**src/rtl/game_pkg.sv**
```systemverilog
// Operation codes shared between the button front end and the cursor/select stage.
package game_pkg;

  localparam int OP_W    = 3;
  localparam int NUM_BTN = 6;

  typedef enum logic [OP_W-1:0] {
    OP_NONE   = 3'd0,
    OP_SELECT = 3'd1,
    OP_CANCEL = 3'd2,
    OP_LEFT   = 3'd3,
    OP_RIGHT  = 3'd4,
    OP_UP     = 3'd5,
    OP_DOWN   = 3'd6
  } op_t;

endpackage

```
**src/rtl/button_debouncer.sv**
```systemverilog
// One raw button: 2-flop synchroniser, debounce counter, stable level,
// press pulse and optional auto-repeat pulse train.
module button_debouncer
  import game_pkg::*;
#(
  parameter int DEBOUNCE_CYCLES = 1_000_000,
  parameter int REPEAT_DELAY    = 50_000_000,
  parameter int REPEAT_PERIOD   = 15_000_000,
  parameter int CNT_W           = 27,
  parameter bit REPEAT_EN       = 1'b0
) (
  input  logic clk,
  input  logic rst_n,
  input  logic btn_raw,
  output logic level,
  output logic event_pulse
);

  localparam logic [CNT_W-1:0] DEB_LAST = CNT_W'(DEBOUNCE_CYCLES - 1);
  localparam bit               REP_ON   = REPEAT_EN && (REPEAT_DELAY != 0);

  logic [1:0]       sync_q;
  logic             stable_q;
  logic             stable_d_q;
  logic [CNT_W-1:0] deb_cnt_q;
  logic             rep_fire;
  logic             rise;

  always_ff @(posedge clk or negedge rst_n) begin
    if (!rst_n) begin
      sync_q     <= 2'b00;
      stable_q   <= 1'b0;
      stable_d_q <= 1'b0;
      deb_cnt_q  <= '0;
    end else begin
      sync_q     <= {sync_q[0], btn_raw};
      stable_d_q <= stable_q;
      if (sync_q[1] == stable_q) begin
        deb_cnt_q <= '0;
      end else if (deb_cnt_q == DEB_LAST) begin
        stable_q  <= ~stable_q;
        deb_cnt_q <= '0;
      end else begin
        deb_cnt_q <= deb_cnt_q + 1'b1;
      end
    end
  end

  generate
    if (REP_ON) begin : g_repeat
      localparam logic [CNT_W-1:0] DLY_LAST = CNT_W'(REPEAT_DELAY - 1);
      localparam logic [CNT_W-1:0] PER_LAST = CNT_W'(REPEAT_PERIOD - 1);

      logic [CNT_W-1:0] rep_cnt_q;
      logic             rep_phase_q;
      logic             rep_fire_q;

      // rep_phase_q selects the period target once the first repeat has fired
      always_ff @(posedge clk or negedge rst_n) begin
        if (!rst_n) begin
          rep_cnt_q   <= '0;
          rep_phase_q <= 1'b0;
          rep_fire_q  <= 1'b0;
        end else if (!stable_q) begin
          rep_cnt_q   <= '0;
          rep_phase_q <= 1'b0;
          rep_fire_q  <= 1'b0;
        end else if (rep_cnt_q == (rep_phase_q ? PER_LAST : DLY_LAST)) begin
          rep_cnt_q   <= '0;
          rep_phase_q <= 1'b1;
          rep_fire_q  <= 1'b1;
        end else begin
          rep_cnt_q   <= rep_cnt_q + 1'b1;
          rep_fire_q  <= 1'b0;
        end
      end

      assign rep_fire = rep_fire_q;
    end else begin : g_no_repeat
      assign rep_fire = 1'b0;
    end
  endgenerate

  // Gating with stable_q drops a repeat that lands on the release edge
  assign rise        = stable_q & ~stable_d_q;
  assign event_pulse = rise | (rep_fire & stable_q);
  assign level       = stable_q;

endmodule

```
**src/rtl/button_op_encoder.sv**
```systemverilog
// Six debounced buttons feeding a fixed-priority encoder and a registered
// one-cycle operation code.
module button_op_encoder
  import game_pkg::*;
#(
  parameter int DEBOUNCE_CYCLES = 1_000_000,
  parameter int REPEAT_DELAY    = 50_000_000,
  parameter int REPEAT_PERIOD   = 15_000_000,
  parameter int CNT_W           = 27
) (
  input  logic            clk,
  input  logic            rst_n,
  input  logic            btn_select,
  input  logic            btn_cancel,
  input  logic            btn_left,
  input  logic            btn_right,
  input  logic            btn_up,
  input  logic            btn_down,
  output logic [OP_W-1:0] operation,
  output logic [5:0]      btn_held
);

  logic [NUM_BTN-1:0] btn_raw;
  logic [NUM_BTN-1:0] btn_event;
  logic [NUM_BTN-1:0] btn_level;
  op_t                op_next;

  assign btn_raw = {btn_down, btn_up, btn_right, btn_left, btn_cancel, btn_select};

  // Bits 2..5 are the shift buttons and get auto-repeat
  for (genvar i = 0; i < NUM_BTN; i++) begin : g_btn
    button_debouncer #(
      .DEBOUNCE_CYCLES (DEBOUNCE_CYCLES),
      .REPEAT_DELAY    (REPEAT_DELAY),
      .REPEAT_PERIOD   (REPEAT_PERIOD),
      .CNT_W           (CNT_W),
      .REPEAT_EN       (i >= 2)
    ) u_deb (
      .clk         (clk),
      .rst_n       (rst_n),
      .btn_raw     (btn_raw[i]),
      .level       (btn_level[i]),
      .event_pulse (btn_event[i])
    );
  end

  always_comb begin
    op_next = OP_NONE;
    if      (btn_event[0]) op_next = OP_SELECT;
    else if (btn_event[1]) op_next = OP_CANCEL;
    else if (btn_event[2]) op_next = OP_LEFT;
    else if (btn_event[3]) op_next = OP_RIGHT;
    else if (btn_event[4]) op_next = OP_UP;
    else if (btn_event[5]) op_next = OP_DOWN;
  end

  always_ff @(posedge clk or negedge rst_n) begin
    if (!rst_n) begin
      operation <= OP_NONE;
    end else begin
      operation <= op_next;
    end
  end

  assign btn_held = btn_level;

endmodule

```
**config.mk**
```make
export PLATFORM = asap7
export DESIGN_NAME = button_op_encoder
export DESIGN_NICKNAME = d
export VERILOG_FILES = /design/src/rtl/game_pkg.sv /design/src/rtl/button_debouncer.sv /design/src/rtl/button_op_encoder.sv
export SDC_FILE = /design/constraint.sdc
export NUM_CORES = 1
export LEC_CHECK = 0
export ABC_AREA = 1
export ABC_CLOCK_PERIOD_IN_PS = 310
export BUFFER_PORTS_ARGS = -buffer_cell BUFx2_ASAP7_75t_R
export CORE_MARGIN = 1
export CORE_UTILIZATION = 55
export CORNER = TC
export CTS_BUF_LIST = BUFx8_ASAP7_75t_R
export DETAILED_ROUTE_END_ITERATION = 10
export GPL_TIMING_DRIVEN = 0
export PLACE_DENSITY = 0.76
export SYNTH_ARGS = -nofsm -noshare
export SYNTH_HDL_FRONTEND = slang
export SYNTH_HIERARCHICAL = 1
export SYNTH_MINIMUM_KEEP_SIZE = 0
export SYNTH_SLANG_ARGS = --single-unit
```
**constraint.sdc**
```tcl
# times in ps, capacitances in fF
create_clock -name clk -period 310 [get_ports clk]
set_input_delay 62 -clock clk [delete_from_list [all_inputs] [get_ports clk]]
set_output_delay 62 -clock clk [all_outputs]
set_load 0.5 [all_outputs]
```
### After elaboration in Yosys (flattened, before gate mapping)

Cells that the tools add are included.

| word-level totals | value |
|---|---|
| register bits after elaboration | 305 |
| input bits | 8 |
| output and inout port bits | 9 |
| word-level logic and storage cells | 151 |

| operators by class | value |
|---|---|
| mux-type cells | 46 |
| reductions and logical operators | 6 |
| $add $sub $neg | 10 |
| equality and inequality tests | 20 |
| bitwise operators | 32 |

Operators by type and width:

| cell | count |
|---|---|
| $mux W27 | 20 |
| $add A27 B1 Y27 const B | 10 |
| $eq A27 B20 Y1 const B | 6 |
| $eq A27 B27 Y1 | 4 |
| $mux W26 | 4 |
| $mux W3 | 6 |
| $not A1 Y1 | 18 |
| $mux W1 | 16 |
| $reduce_and A2 Y1 | 6 |
| $and A1 B1 Y1 | 10 |
| $ne A2 B2 Y1 const B | 4 |
| $eq A1 B1 Y1 | 6 |
| $or A1 B1 Y1 | 4 |

### Logic depth before layout (Yosys ltp)

Gate-level depths: netlist of the first run.

| depth | value |
|---|---|
| word-level depth | 9 |
| gate-level depth with buffers | 9 |
| mapped depth without buffers | 8 |

### Cells and area by module

The synthesis of the first run kept the hierarchy.

Modules (own cells, without submodules):

| module | seq. area each (um2) | times used | cells an instance | area an instance (um2) |
|---|---|---|---|---|
| button_debouncer at g_btn[2].u_deb ... | 22.745 | 4 | 411 | 56.104 |
| button_debouncer at g_btn[1].u_deb | 11.751 | 1 | 211 | 28.956 |
| button_debouncer at g_btn[0].u_deb | 11.751 | 1 | 211 | 28.898 |
| button_op_encoder | 1.137 | 1 | 19 | 2.610 |

### Worst setup path after synthesis of the first run

Ideal clock, no wire load.

| timing path | value |
|---|---|
| kind | register to register |
| start | reg g_btn[2].u_deb.g_repeat.rep_cnt_q[18] |
| end | reg g_btn[2].u_deb.g_repeat.rep_cnt_q[23] |
| buffers on the path | 1 |
| setup time | 22.8 ps |
| arrival | 239.0 ps |
| clock period less this slack | 261.8 ps |
| stages on the path, launching flop included | 9 |
| path slack | 48.2 ps |
| data required time | 287.2 ps |
| cell sequence | DFFASRHQNx1 > NOR2x2 > NOR2x2 > NAND2x1 > NOR2x1 > NAND2x1 > OAI21x1 > BUFx12f > AOI21x1 |

| on the way | value |
|---|---|
| cells in the longest elaborated chain, start to end | 3 |
| elaborated cells between the ends (all ways) | 4 |
| those cells by class | add/sub (1); eq/ne (1); mux (2) |

Ends and longest elaborated chain:

| item | RTL line | text |
|---|---|---|
| start, declared | button_debouncer.sv:54 | `logic [CNT_W-1:0] rep_cnt_q;` |
| start signal, assigned | button_debouncer.sv:73 | `rep_cnt_q <= rep_cnt_q + 1'b1;` |
| $add A27 B1 Y27 / $eq A27 B27 Y1 (equally long branches) | button_debouncer.sv:73, button_debouncer.sv:68 |  |
| $mux W27 (*) | button_debouncer.sv:68 | `end else if (rep_cnt_q == (rep_phase_q ? PER_LAST : DLY_LAST)) begin` |
| $mux W27 (*) | button_debouncer.sv:64 | `end else if (!stable_q) begin` |

Every way passes the cells marked *; elsewhere a longest branch is shown, timed or not.
A chain may end at the register's enable or synchronous reset.

### Worst setup path in the final report of the first run

| timing path | value |
|---|---|
| start | reg g_btn[4].u_deb.stable_q |
| end | out btn_held[4] |

RTL lines:

| item | RTL line | text |
|---|---|---|
| start, declared | button_debouncer.sv:23 | `logic stable_q;` |
| start signal, assigned | button_debouncer.sv:41 | `stable_q <= ~stable_q;` |
| end, declared | button_op_encoder.sv:20 | `output logic [5:0] btn_held` |

No word-level cell between the ends.

==> key figures, run 1 <==
Run status
  – Status: complete, no violations

Die
  – Starting density of the core: 56.0%
  – Boundary pin count: 17
  – # rows: 83
  – Die width: 24.8 um
  – Core ar.: 508 um2
  – Die height: 24.8 um
  – Die ar.: 613 um2

Timing
  – Slew headroom: 31.9%
  – Tmin final: 293 ps
  – Worst hold slack: 14.0 ps
  – Count of pins over their slew limit: 0
  – Worst Skew: 5.16 ps
  – Worst Max-Slew Pin Slew: 218 ps
  – RSZ-0062 raised after global routing: false
  – Final setup vio count: 0
  – FMAX: 3410 MHz
  – Final Hold Vio Count: 0
  – Setup tns final: 0 ps
  – Final Worst Setup Slack: 17.2 ps
  – Final cycle utilization of the critical path: 94.5%

Finish
  – Commonest cells after routing, fill and taps aside: 446 x NOR2x1, 339 x NAND2x1, 305 x DFFASRHQNx1, 305 x TIEHIx1, 237 x INVx1
  – Number of antenna repair diodes: 0
  – Fraction of layout cells with a size suffix above 1: 17.0%
  – Most common cell after layout, fill and taps aside: NOR2x1
  – Layout net count: 2476
  – Cell area after layout: 317 um2
  – Area Growth Syn to Fin: 11.2%
  – # fillers: 2700

Worst setup path
  – CP peak stage delay: 67 ps
  – FF-to-FF Start: g_btn[5].u_deb/g_repeat.rep_cnt_q[17]
  – Crit. End Element: output port
  – Crit path max-delay cell type: DFFASRHQNx1
  – CP cell instances: INVx2 -> BUFx4f -> BUFx2
  – Critical path's top delay family: buffers and inverters
  – R2r setup slk: 20 ps
  – Reg2reg path depth: 8
  – RR Endpoint: g_btn[5].u_deb/g_repeat.rep_cnt_q[23]
  – Bufs and invs on worst path: 3
  – Critical path arrival: 231 ps
  – Critical Path Source Type: flop
  – Worst path required time: 248 ps
  – WS Path Type: reg2out
  – Critical path peak fanout: 11

Synthesis
  – Post-synth top flop: DFFASRHQNx1
  – Synthesized flop and latch total: 305
  – Number of distinct library cells after synthesis: 30
  – Avg Cell Area, Syn: 0.137 um2
  – Sequential area share after synthesis: 40.6%
  – Yosys warns: 38
  – Synth Cell Area: 285 um2
  – Async S/R FF share, synth: 100%
  – Synthesized instance count: 2085

Hold path
  – Worst hold start: btn_cancel
  – Worst Hold Class: in2reg
  – Worst Hold End: g_btn[1].u_deb/sync_q[0]
  – Hold Path Depth: 3

CTS
  – Total CTS buffers: 39
  – Max Buffers Root-to-Sink: 3
  – Clock Latency Late Sink: 83 ps
  – Root buf cell: BUFx8
  – H-tree lvl count: 2
  – CTS tree: done
  – Clock sinks: 305
  – Clock-pin transition on the worst setup and hold timing paths: 15 ps

Placed design
  – Dpl hpwl: 3.44 mm
  – Dpl ws: 13.2 ps
  – Gpl congestion: 0.562
  – # port buffers: 16
  – Placed inst area: 305 um2

Power and ir drop
  – Pwr dens: 5390 nW/um2
  – Leakage: 0.211 uW
  – Design Power: 1710 uW
  – Maximum VDD drop: 2.88 mV

Detailed routing
  – Vias per cell: 6.57
  – DRC: 0
  – Iter 0 DRT Violations: 325
  – Avg WL per Cell: 1.73 um
  – Drt pass-1 iters: 4
  – Total number of vias: 17.5k
  – Post-DRT Antenna Nets: 0
  – Final wirelength: 4.60 mm

Global routing
  – Largest net degree at the start of global routing: 93
  – First-pass GRT wire length: 7.82 mm
  – Vias in the first global route: 16.9k
  – Total track usage: 9.32%
  – Grt total ovfl: 0

Flow run
  – Max cap viols: 0
## kinds of logic (layout without fill, tap and decap cells)
| kind of cell | count (synthesis) | in the layout | share of synthesized area [%] |
|---|---|---|---|
| and+or+nand+nor | 1227 | 1227 | 42.3 |
| DFF | 305 | 305 | 40.6 |
| buffers and inverters | 263 | 369 | 4.70 |
| AOI/OAI and AO/OA | 208 | 208 | 8.07 |
| xor gates and xnor gates | 75 | 75 | 4.23 |
| other | 7 | 305 | 0.107 |
## power by group
group | switching (uW) | total [uW] | internal (uW) | leakage, uW
Combinational | 77.7 | 102 | 24.3 | 0.155
Clock | 412 | 943 | 531 | 0.0120
Sequential | 7.56 | 662 | 655 | 0.0435
## how the worst max path moves through the flow
stage	from	end	cells past startpoint
after CTS	g_btn[2].u_deb/level	btn_held[2]	3
after floorplan	g_btn[2].u_deb/g_repeat.rep_cnt_q[18]	g_btn[2].u_deb/g_repeat.rep_cnt_q[23]	8
after detailed placement	g_btn[3].u_deb/level	operation[2]	6
after global routing	g_btn[4].u_deb/level	btn_held[4]	3
after global placement	rst_n	g_btn[3].u_deb/g_repeat.rep_cnt_q[23]	1
final	g_btn[4].u_deb/level	btn_held[4]	3
## worst register-to-register path: stages, from the launching register on
cell and delay, ps:
DFFASRHQNx1 84, NOR2x2 32, NOR2x2 17, NAND2x1 16, NOR2x1 13, NAND2x1 17, OAI21x1 35, BUFx12f 39
AOI21x1 16
## synth_stat cells (5+ instances only)
library cell	n	share of area (%)
NAND2x1	339	10
NOR2x2	55	2.8
BUFx3	5	0.15
AO21x1	35	1.1
INVx2	6	0.12
NOR2x1	446	14
AND3x1	99	3.0
NAND3x1	74	4.2
TIEHIx1	7	0.11
INVx1	234	3.6
DFFASRHQNx1	305	41
BUFx2	10	0.26
AND4x1	20	0.72
OR3x1	28	0.86
NAND2x2	36	1.8
AOI21x1	71	2.9
AND2x2	88	2.7
XOR2x2	63	3.5
XNOR2x2	11	0.62
OAI21x1	85	3.5
OR2x2	15	0.46
NOR3x1	17	0.96
OA21x2	17	0.61
## per-layer routing
layer | wire, um | vias to the layer above | GRT usage [%]
M5 | 79 | 0 | 1.65
M4 | 316 | 66 | 1.49
M1 | - | 6940 | -
M2 | 1850 | 9826 | 23.0
M6 | 0 | 0 | 0
M7 | 0 | - | 0
M3 | 2360 | 624 | 19.4
## state kept, by name (all words and copies together) (netlist names)
| name | cells |
|---|---|
| g_btn.u_deb/g_repeat.rep_phase_q | 4 |
| operation | 3 |
| g_btn.u_deb/sync_q | 12 |
| g_btn.u_deb/level | 6 |
| g_btn.u_deb/g_repeat.rep_fire_q | 4 |
| g_btn.u_deb/g_repeat.rep_cnt_q | 108 |
| g_btn.u_deb/deb_cnt_q | 162 |
| g_btn.u_deb/stable_d_q | 6 |
## area by class of cell
cell class	count	area [um2]	area share [%]
plain buffers	23	3.00	0.948
repair buffers	44	4.55	1.44
flip-flops and latches	305	116	36.5
clock buffers	48	8.40	2.65
tie cells	305	13.3	4.21
multi-input cells	1510	156	49.1
well taps	166	4.84	1.53
clock inverters	14	0.729	0.230
inverters	240	10.6	3.36
## timing repair
item                                    4_1_cts  5_1_grt
hold endpoints to repair                     66        0
setup buffers                                 5        5
gates resized for setup                       8        5
hold buffers                                 15        0
endpoints found under the setup margin        4        4
## per-stage QoR
step / std cells / util, %
6_report: 2655 / 62.3
5_1_grt: 2655 / 62.3
4_1_cts: 2650 / 62.2
3_5_place_dp: 2568 / 60.1
3_3_place_gp: 2565 / 59.8
2_1_floorplan: 2383 / -
No activity file was read; power rests on OpenSTA's default activity.
==> inputs of run 2 (changes only) <==
- ABC_CLOCK_PERIOD_IN_PS: 310 -> 340
- clock period: 310 -> 340 ps (I/O delays scaled with it)
==> key figures, run 2 (synthesis gave the netlist of run 1 again) <==
Run status
  – Status: complete, no violations (unchanged)

Timing
  – Worst Max-Slew Pin Slew: 163 ps (was 218 ps)
  – Final setup vio count: 0 (unchanged)
  – Final Worst Setup Slack: 19.2 ps (was 17.2 ps)
  – Worst hold slack: 7.31 ps (was 14.0 ps)
  – RSZ-0062 raised after global routing: false (unchanged)
  – Final cycle utilization of the critical path: 94.3%
  – Count of pins over their slew limit: 0 (unchanged)
  – Worst Skew: 5.21 ps (was 5.16 ps)
  – Final Hold Vio Count: 0 (unchanged)
  – FMAX: 3120 MHz
  – Tmin final: 321 ps
  – Slew headroom: 49.2% (was 31.9%)

Die
  – # rows: 83 (unchanged)
  – Boundary pin count: 17 (unchanged)
  – Starting density of the core: 56.0% (unchanged)
  – Die width: 24.8 um (unchanged)
  – Die ar.: 613 um2 (unchanged)
  – Core ar.: 508 um2 (unchanged)
  – Die height: 24.8 um (unchanged)

CTS
  – Clock-pin transition on the worst setup and hold timing paths: 14 ps (was 15 ps)
  – Total CTS buffers: 39 (unchanged)
  – Root buf cell: BUFx8 (unchanged)
  – H-tree lvl count: 2 (unchanged)
  – Clock Latency Late Sink: 83 ps (about the same)
  – Max Buffers Root-to-Sink: 3 (unchanged)
  – CTS tree: done (unchanged)
  – Clock sinks: 305 (unchanged)

Hold path
  – Worst Hold Class: in2reg (unchanged)

Worst setup path
  – CP peak stage delay: 63 ps (was 67 ps)
  – Critical path's top delay family: buffers and inverters (unchanged)
  – Critical path arrival: 253 ps (was 231 ps)
  – Crit path max-delay cell type: DFFASRHQNx1 (unchanged)
  – WS Path Type: reg2out (unchanged)
  – CP cell instances: INVx1 -> BUFx2 -> BUFx2 (was INVx2 -> BUFx4f -> BUFx2)
  – Worst path required time: 272 ps (was 248 ps)
  – Most used cell, CP: BUFx2
  – Crit. End Element: output port (unchanged)
  – Critical Path Source Type: flop (unchanged)
  – Bufs and invs on worst path: 3 (unchanged)
  – Critical path peak fanout: 11 (unchanged)

Finish
  – Layout net count: 2469 (was 2476)
  – Largest register FFs: 162 (unchanged)
  – Number of antenna repair diodes: 0 (unchanged)
  – # fillers: 2704 (was 2700)
  – Area Growth Syn to Fin: 10.9% (was 11.2%)
  – Multi-input logic area: 156 um2 (unchanged)
  – Fraction of layout cells with a size suffix above 1: 16.7% (was 17.0%)
  – Commonest cells after routing, fill and taps aside: 446 x NOR2x1, 339 x NAND2x1, 305 x DFFASRHQNx1, 305 x TIEHIx1, 238 x INVx1 (was 446 x NOR2x1, 339 x NAND2x1, 305 x DFFASRHQNx1, 305 x TIEHIx1, 237 x INVx1)
  – Biggest regs: g_btn.u_deb/deb_cnt_q: 162 flops, g_btn.u_deb/g_repeat.rep_cnt_q: 108 flops, g_btn.u_deb/sync_q: 12 flops (unchanged)
  – Largest reg by FF count: g_btn.u_deb/deb_cnt_q (unchanged)
  – Register Area: 116 um2 (unchanged)
  – Most common cell after layout, fill and taps aside: NOR2x1 (unchanged)

Global routing
  – Largest net degree at the start of global routing: 93 (unchanged)
  – Grt total ovfl: 0 (unchanged)
  – Vias in the first global route: 16.9k (about the same)
  – Total track usage: 9.30% (was 9.32%)
  – First-pass GRT wire length: 7.81 mm (was 7.82 mm)

Detailed routing
  – Total number of vias: 17.4k (was 17.5k)
  – DRC: 0 (unchanged)
  – Iter 0 DRT Violations: 348 (was 325)
  – Drt pass-1 iters: 4 (unchanged)
  – Vias per cell: 6.59 (was 6.57)
  – Final wirelength: 4.58 mm (was 4.60 mm)
  – Post-DRT Antenna Nets: 0 (unchanged)
  – Avg WL per Cell: 1.73 um (about the same)

Placed design
  – # port buffers: 16 (unchanged)
  – Gpl congestion: 0.562 (unchanged)
  – Dpl ws: 43.2 ps (was 13.2 ps)
  – Dpl hpwl: 3.44 mm (unchanged)

Power and ir drop
  – Leakage: 0.209 uW (was 0.211 uW)
  – Maximum VDD drop: 2.63 mV (was 2.88 mV)
  – Pwr dens: 4930 nW/um2 (was 5390 nW/um2)

Flow run
  – Max cap viols: 0 (unchanged)
run 2: per-stage QoR:
stage / utilization, % / TNS (ps) / total power [uW] / cells / instance area (um2)
CTS: 62.2 / 0 / 1570 / 2648 / 316
global route: 62.2 / 0 / 1620 / 2648 / 316
global placement: 59.8 / -84171 / 702 / 2565 / 304
finish: 62.2 / 0 / 1560 / 2648 / 316
floorplan: - / 0 / 675 / 2383 / 298
detailed placement: 60.1 / 0 / 708 / 2568 / 305
run 2: power by group:
| group | switching [uW] | internal, uW |
|---|---|---|
| logic | 70.7 | 22.0 |
| clock network | 375 | 484 |
| registers | 6.91 | 597 |
| total | 453 | 1100 |
run 2: worst paths after layout:
check                                                       from                               endpoint  slack (ps)  depth (start not counted)
min                                                   btn_select               g_btn[0].u_deb/sync_q[0]           7                          2
max reg2reg                g_btn[5].u_deb/g_repeat.rep_cnt_q[17]  g_btn[5].u_deb/g_repeat.rep_cnt_q[23]          49                          8
min reg2reg                             g_btn[0].u_deb/sync_q[0]               g_btn[0].u_deb/sync_q[1]          44                          1
max in group asynchronous                                  rst_n  g_btn[3].u_deb/g_repeat.rep_cnt_q[18]         123                          5
min in group asynchronous                                  rst_n           g_btn[2].u_deb/deb_cnt_q[17]          21                          3
max                                         g_btn[4].u_deb/level                            btn_held[4]          19                          3
run 2: layout make-up:
type | instances | share of cell area [%]
Clock inverter | 14 | 0.231
Inverter | 240 | 3.36
Timing Repair Buffer | 37 | 1.25
Clock buffer | 48 | 2.66
Multi-Input combinational cell | 1510 | 49.2
Sequential cell | 305 | 36.6
Buffer | 23 | 0.891
Tap cell | 166 | 1.53
Tie cell | 305 | 4.22
run 2: repair_timing:
action,in CTS,in global routing
hold buffers,14,0
hold endpoints to repair,45,0
resized for setup,4,0
endpoints found under the setup margin,4,0
setup buffers,4,0
run 2: metal layers:
layer / wire [um] / global-route usage [%]
M2: 1840 / 22.9
M3: 2340 / 19.4
M4: 308 / 1.46
M5: 79 / 1.65
M6: 6 / 0
M7: 0 / 0
==> inputs of run 3 (changes only) <==
- GPL_TIMING_DRIVEN: 0 -> unset
==> key figures, run 3 (synthesis gave the netlist of run 1 again) <==
Detailed routing
  – DR top layer: M5 (was M6)
  – Iter 0 DRT Violations: 323 (was 348)
  – DR WL M3: 2.43 mm (was 2.34 mm)
  – Drt pass-1 iters: 4 (unchanged)
  – Avg WL per Cell: 1.76 um (was 1.73 um)
  – Vias per cell: 6.64 (was 6.59)
  – Total number of vias: 17.5k (was 17.4k)
  – Final wirelength: 4.66 mm (was 4.58 mm)
  – DRC: 0 (unchanged)
  – Wire length on M2: 1.83 mm (was 1.84 mm)
  – Post-DRT Antenna Nets: 0 (unchanged)
  – Wire length on M4: 313 um (was 308 um)

Global routing
  – Vias in the first global route: 16.8k (was 16.9k)
  – Total track usage: 9.45% (was 9.30%)
  – First-pass GRT wire length: 7.88 mm (was 7.81 mm)
  – Largest net degree at the start of global routing: 81 (was 93)
  – Grt total ovfl: 0 (unchanged)

Worst setup path
  – Crit. End Element: output port (unchanged)
  – FF-to-FF Start: g_btn[5].u_deb/g_repeat.rep_cnt_q[18] (was g_btn[5].u_deb/g_repeat.rep_cnt_q[17])
  – CP peak stage delay: 84 ps (was 63 ps)
  – Critical path arrival: 243 ps (was 253 ps)
  – Crit path launch: g_btn[2].u_deb/level (was g_btn[4].u_deb/level)
  – Crit path max-delay cell type: DFFASRHQNx1 (unchanged)
  – CP cell instances: INVx1 -> BUFx2 (was INVx1 -> BUFx2 -> BUFx2)
  – Critical path's top delay family: flip-flops (was buffers and inverters)
  – WS Path Type: reg2out (unchanged)
  – Critical path peak fanout: 6 (was 11)
  – Bufs and invs on worst path: 2 (was 3)
  – Worst path required time: 272 ps (about the same)
  – Critical Path Source Type: flop (unchanged)
  – R2r setup slk: 54 ps (was 49 ps)

Die
  – Starting density of the core: 56.0% (unchanged)
  – Boundary pin count: 17 (unchanged)
  – Die width: 24.8 um (unchanged)
  – Die height: 24.8 um (unchanged)
  – Die ar.: 613 um2 (unchanged)
  – # rows: 83 (unchanged)
  – Core ar.: 508 um2 (unchanged)

Finish
  – Register Area: 116 um2 (unchanged)
  – Number of antenna repair diodes: 0 (unchanged)
  – Largest reg by FF count: g_btn.u_deb/deb_cnt_q (unchanged)
  – Multi-input logic area: 156 um2 (unchanged)
  – Fraction of layout cells with a size suffix above 1: 16.3% (was 16.7%)
  – Largest register FFs: 162 (unchanged)
  – # fillers: 2726 (was 2704)
  – Commonest cells after routing, fill and taps aside: 446 x NOR2x1, 339 x NAND2x1, 305 x DFFASRHQNx1, 305 x TIEHIx1, 244 x INVx1 (was 446 x NOR2x1, 339 x NAND2x1, 305 x DFFASRHQNx1, 305 x TIEHIx1, 238 x INVx1)
  – Most common cell after layout, fill and taps aside: NOR2x1 (unchanged)
  – Layout net count: 2461 (was 2469)
  – Biggest regs: g_btn.u_deb/deb_cnt_q: 162 flops, g_btn.u_deb/g_repeat.rep_cnt_q: 108 flops, g_btn.u_deb/sync_q: 12 flops (unchanged)
  – Area Growth Syn to Fin: 10.2% (was 10.9%)

Timing
  – Tmin final: 311 ps (was 321 ps)
  – Final Worst Setup Slack: 29.1 ps (was 19.2 ps)
  – Setup tns final: 0 ps (unchanged)
  – Slew headroom: 52.2% (was 49.2%)
  – Worst Max-Slew Pin Slew: 153 ps (was 163 ps)
  – Final setup vio count: 0 (unchanged)
  – Count of pins over their slew limit: 0 (unchanged)
  – Worst Skew: 5.90 ps (was 5.21 ps)
  – RSZ-0062 raised after global routing: false (unchanged)
  – FMAX: 3220 MHz (was 3120 MHz)
  – Final Hold Vio Count: 0 (unchanged)
  – Final cycle utilization of the critical path: 91.4% (was 94.3%)

Power and ir drop
  – Pwr dens: 4970 nW/um2 (was 4930 nW/um2)
  – Leakage: 0.203 uW (was 0.209 uW)
  – Maximum VDD drop: 2.80 mV (was 2.63 mV)

Placed design
  – Dpl ws: 55.4 ps (was 43.2 ps)
  – Gpl congestion: 0.554 (was 0.562)
  – Dpl hpwl: 3.53 mm (was 3.44 mm)
  – # port buffers: 16 (unchanged)

CTS
  – Max Buffers Root-to-Sink: 3 (unchanged)
  – Root buf cell: BUFx8 (unchanged)
  – Clock sinks: 305 (unchanged)
  – CTS tree: done (unchanged)
  – H-tree lvl count: 2 (unchanged)
  – Clock Latency Late Sink: 84 ps (was 83 ps)
  – Total CTS buffers: 39 (unchanged)
  – Clock-pin transition on the worst setup and hold timing paths: 16 ps (was 14 ps)

Hold path
  – Worst Hold Class: in2async (was in2reg)

Run status
  – Status: complete, no violations (unchanged)

Flow run
  – Max cap viols: 0 (unchanged)
-- run 3: changes by cell type in the layout (fill, tap and decap cells not counted), sizes merged --
cell,before,now
INV,254,258
BUF,108,100
-- run 3: through the flow --
stage / area (um2) / instances / total power (uW) / hold WS, ps / utilization [%]
after detailed placement: 303 / 2564 / 705 / 48.0 / 59.7
after floorplan: 298 / 2383 / 675 / 46.6 / -
final: 314 / 2644 / 1560 / 8.82 / 61.7
after global placement: 303 / 2564 / 705 / 48.3 / 59.7
after global routing: 314 / 2644 / 1620 / 5.41 / 61.7
after CTS: 314 / 2643 / 1570 / 0.181 / 61.7
-- run 3: final cells by class --
class	instances	area share (%)
repair buffers	52	1.46
multi-input cells	1510	49.6
clock buffers	48	2.68
clock inverters	18	0.279
flip-flops and latches	305	36.8
well taps	166	1.54
tie cells	305	4.25
inverters	240	3.38
-- run 3: power breakdown --
group	total [uW]	internal, uW	switching, uW
sequential	604	597	6.90
clock	866	486	381
combinational	90.4	19.6	70.7
-- run 3: worst reg2reg max path, stage delays in order (launching register included) --
cell	delay, ps
DFFASRHQNx1	85
NOR2x2	29
NOR2x2	17
NAND2x1	16
NOR2x1	13
NAND2x1	17
OAI21x1	34
BUFx6f	40
AOI21x1	15
-- run 3: worst paths after layout --
check / depth (start not counted) / to
max reg2reg: 8 / g_btn[5].u_deb/g_repeat.rep_cnt_q[23]
min in group clk: 3 / g_btn[2].u_deb/sync_q[0]
min reg2reg: 1 / g_btn[5].u_deb/sync_q[1]
min: 2 / g_btn[2].u_deb/deb_cnt_q[24]
max: 2 / btn_held[2]
max in group asynchronous: 3 / g_btn[3].u_deb/sync_q[1]
-- run 3: what timing repair did --
| item | CTS | global route |
|---|---|---|
| setup buffers | 1 | 0 |
| cloned | 0 | 0 |
| resized for setup | 0 | 2 |
| endpoints found under the setup margin | 1 | 2 |
| endpoints found under the hold margin | 28 | 1 |
| hold buffers | 12 | 1 |
-- run 3: metal layers --
layer  up-vias  GRT usage [%]
M1        6913              -
M2        9923           22.7
M3         637           20.2
M4          72           1.53
M5           0           1.66
M6           0              0
M7           -              0
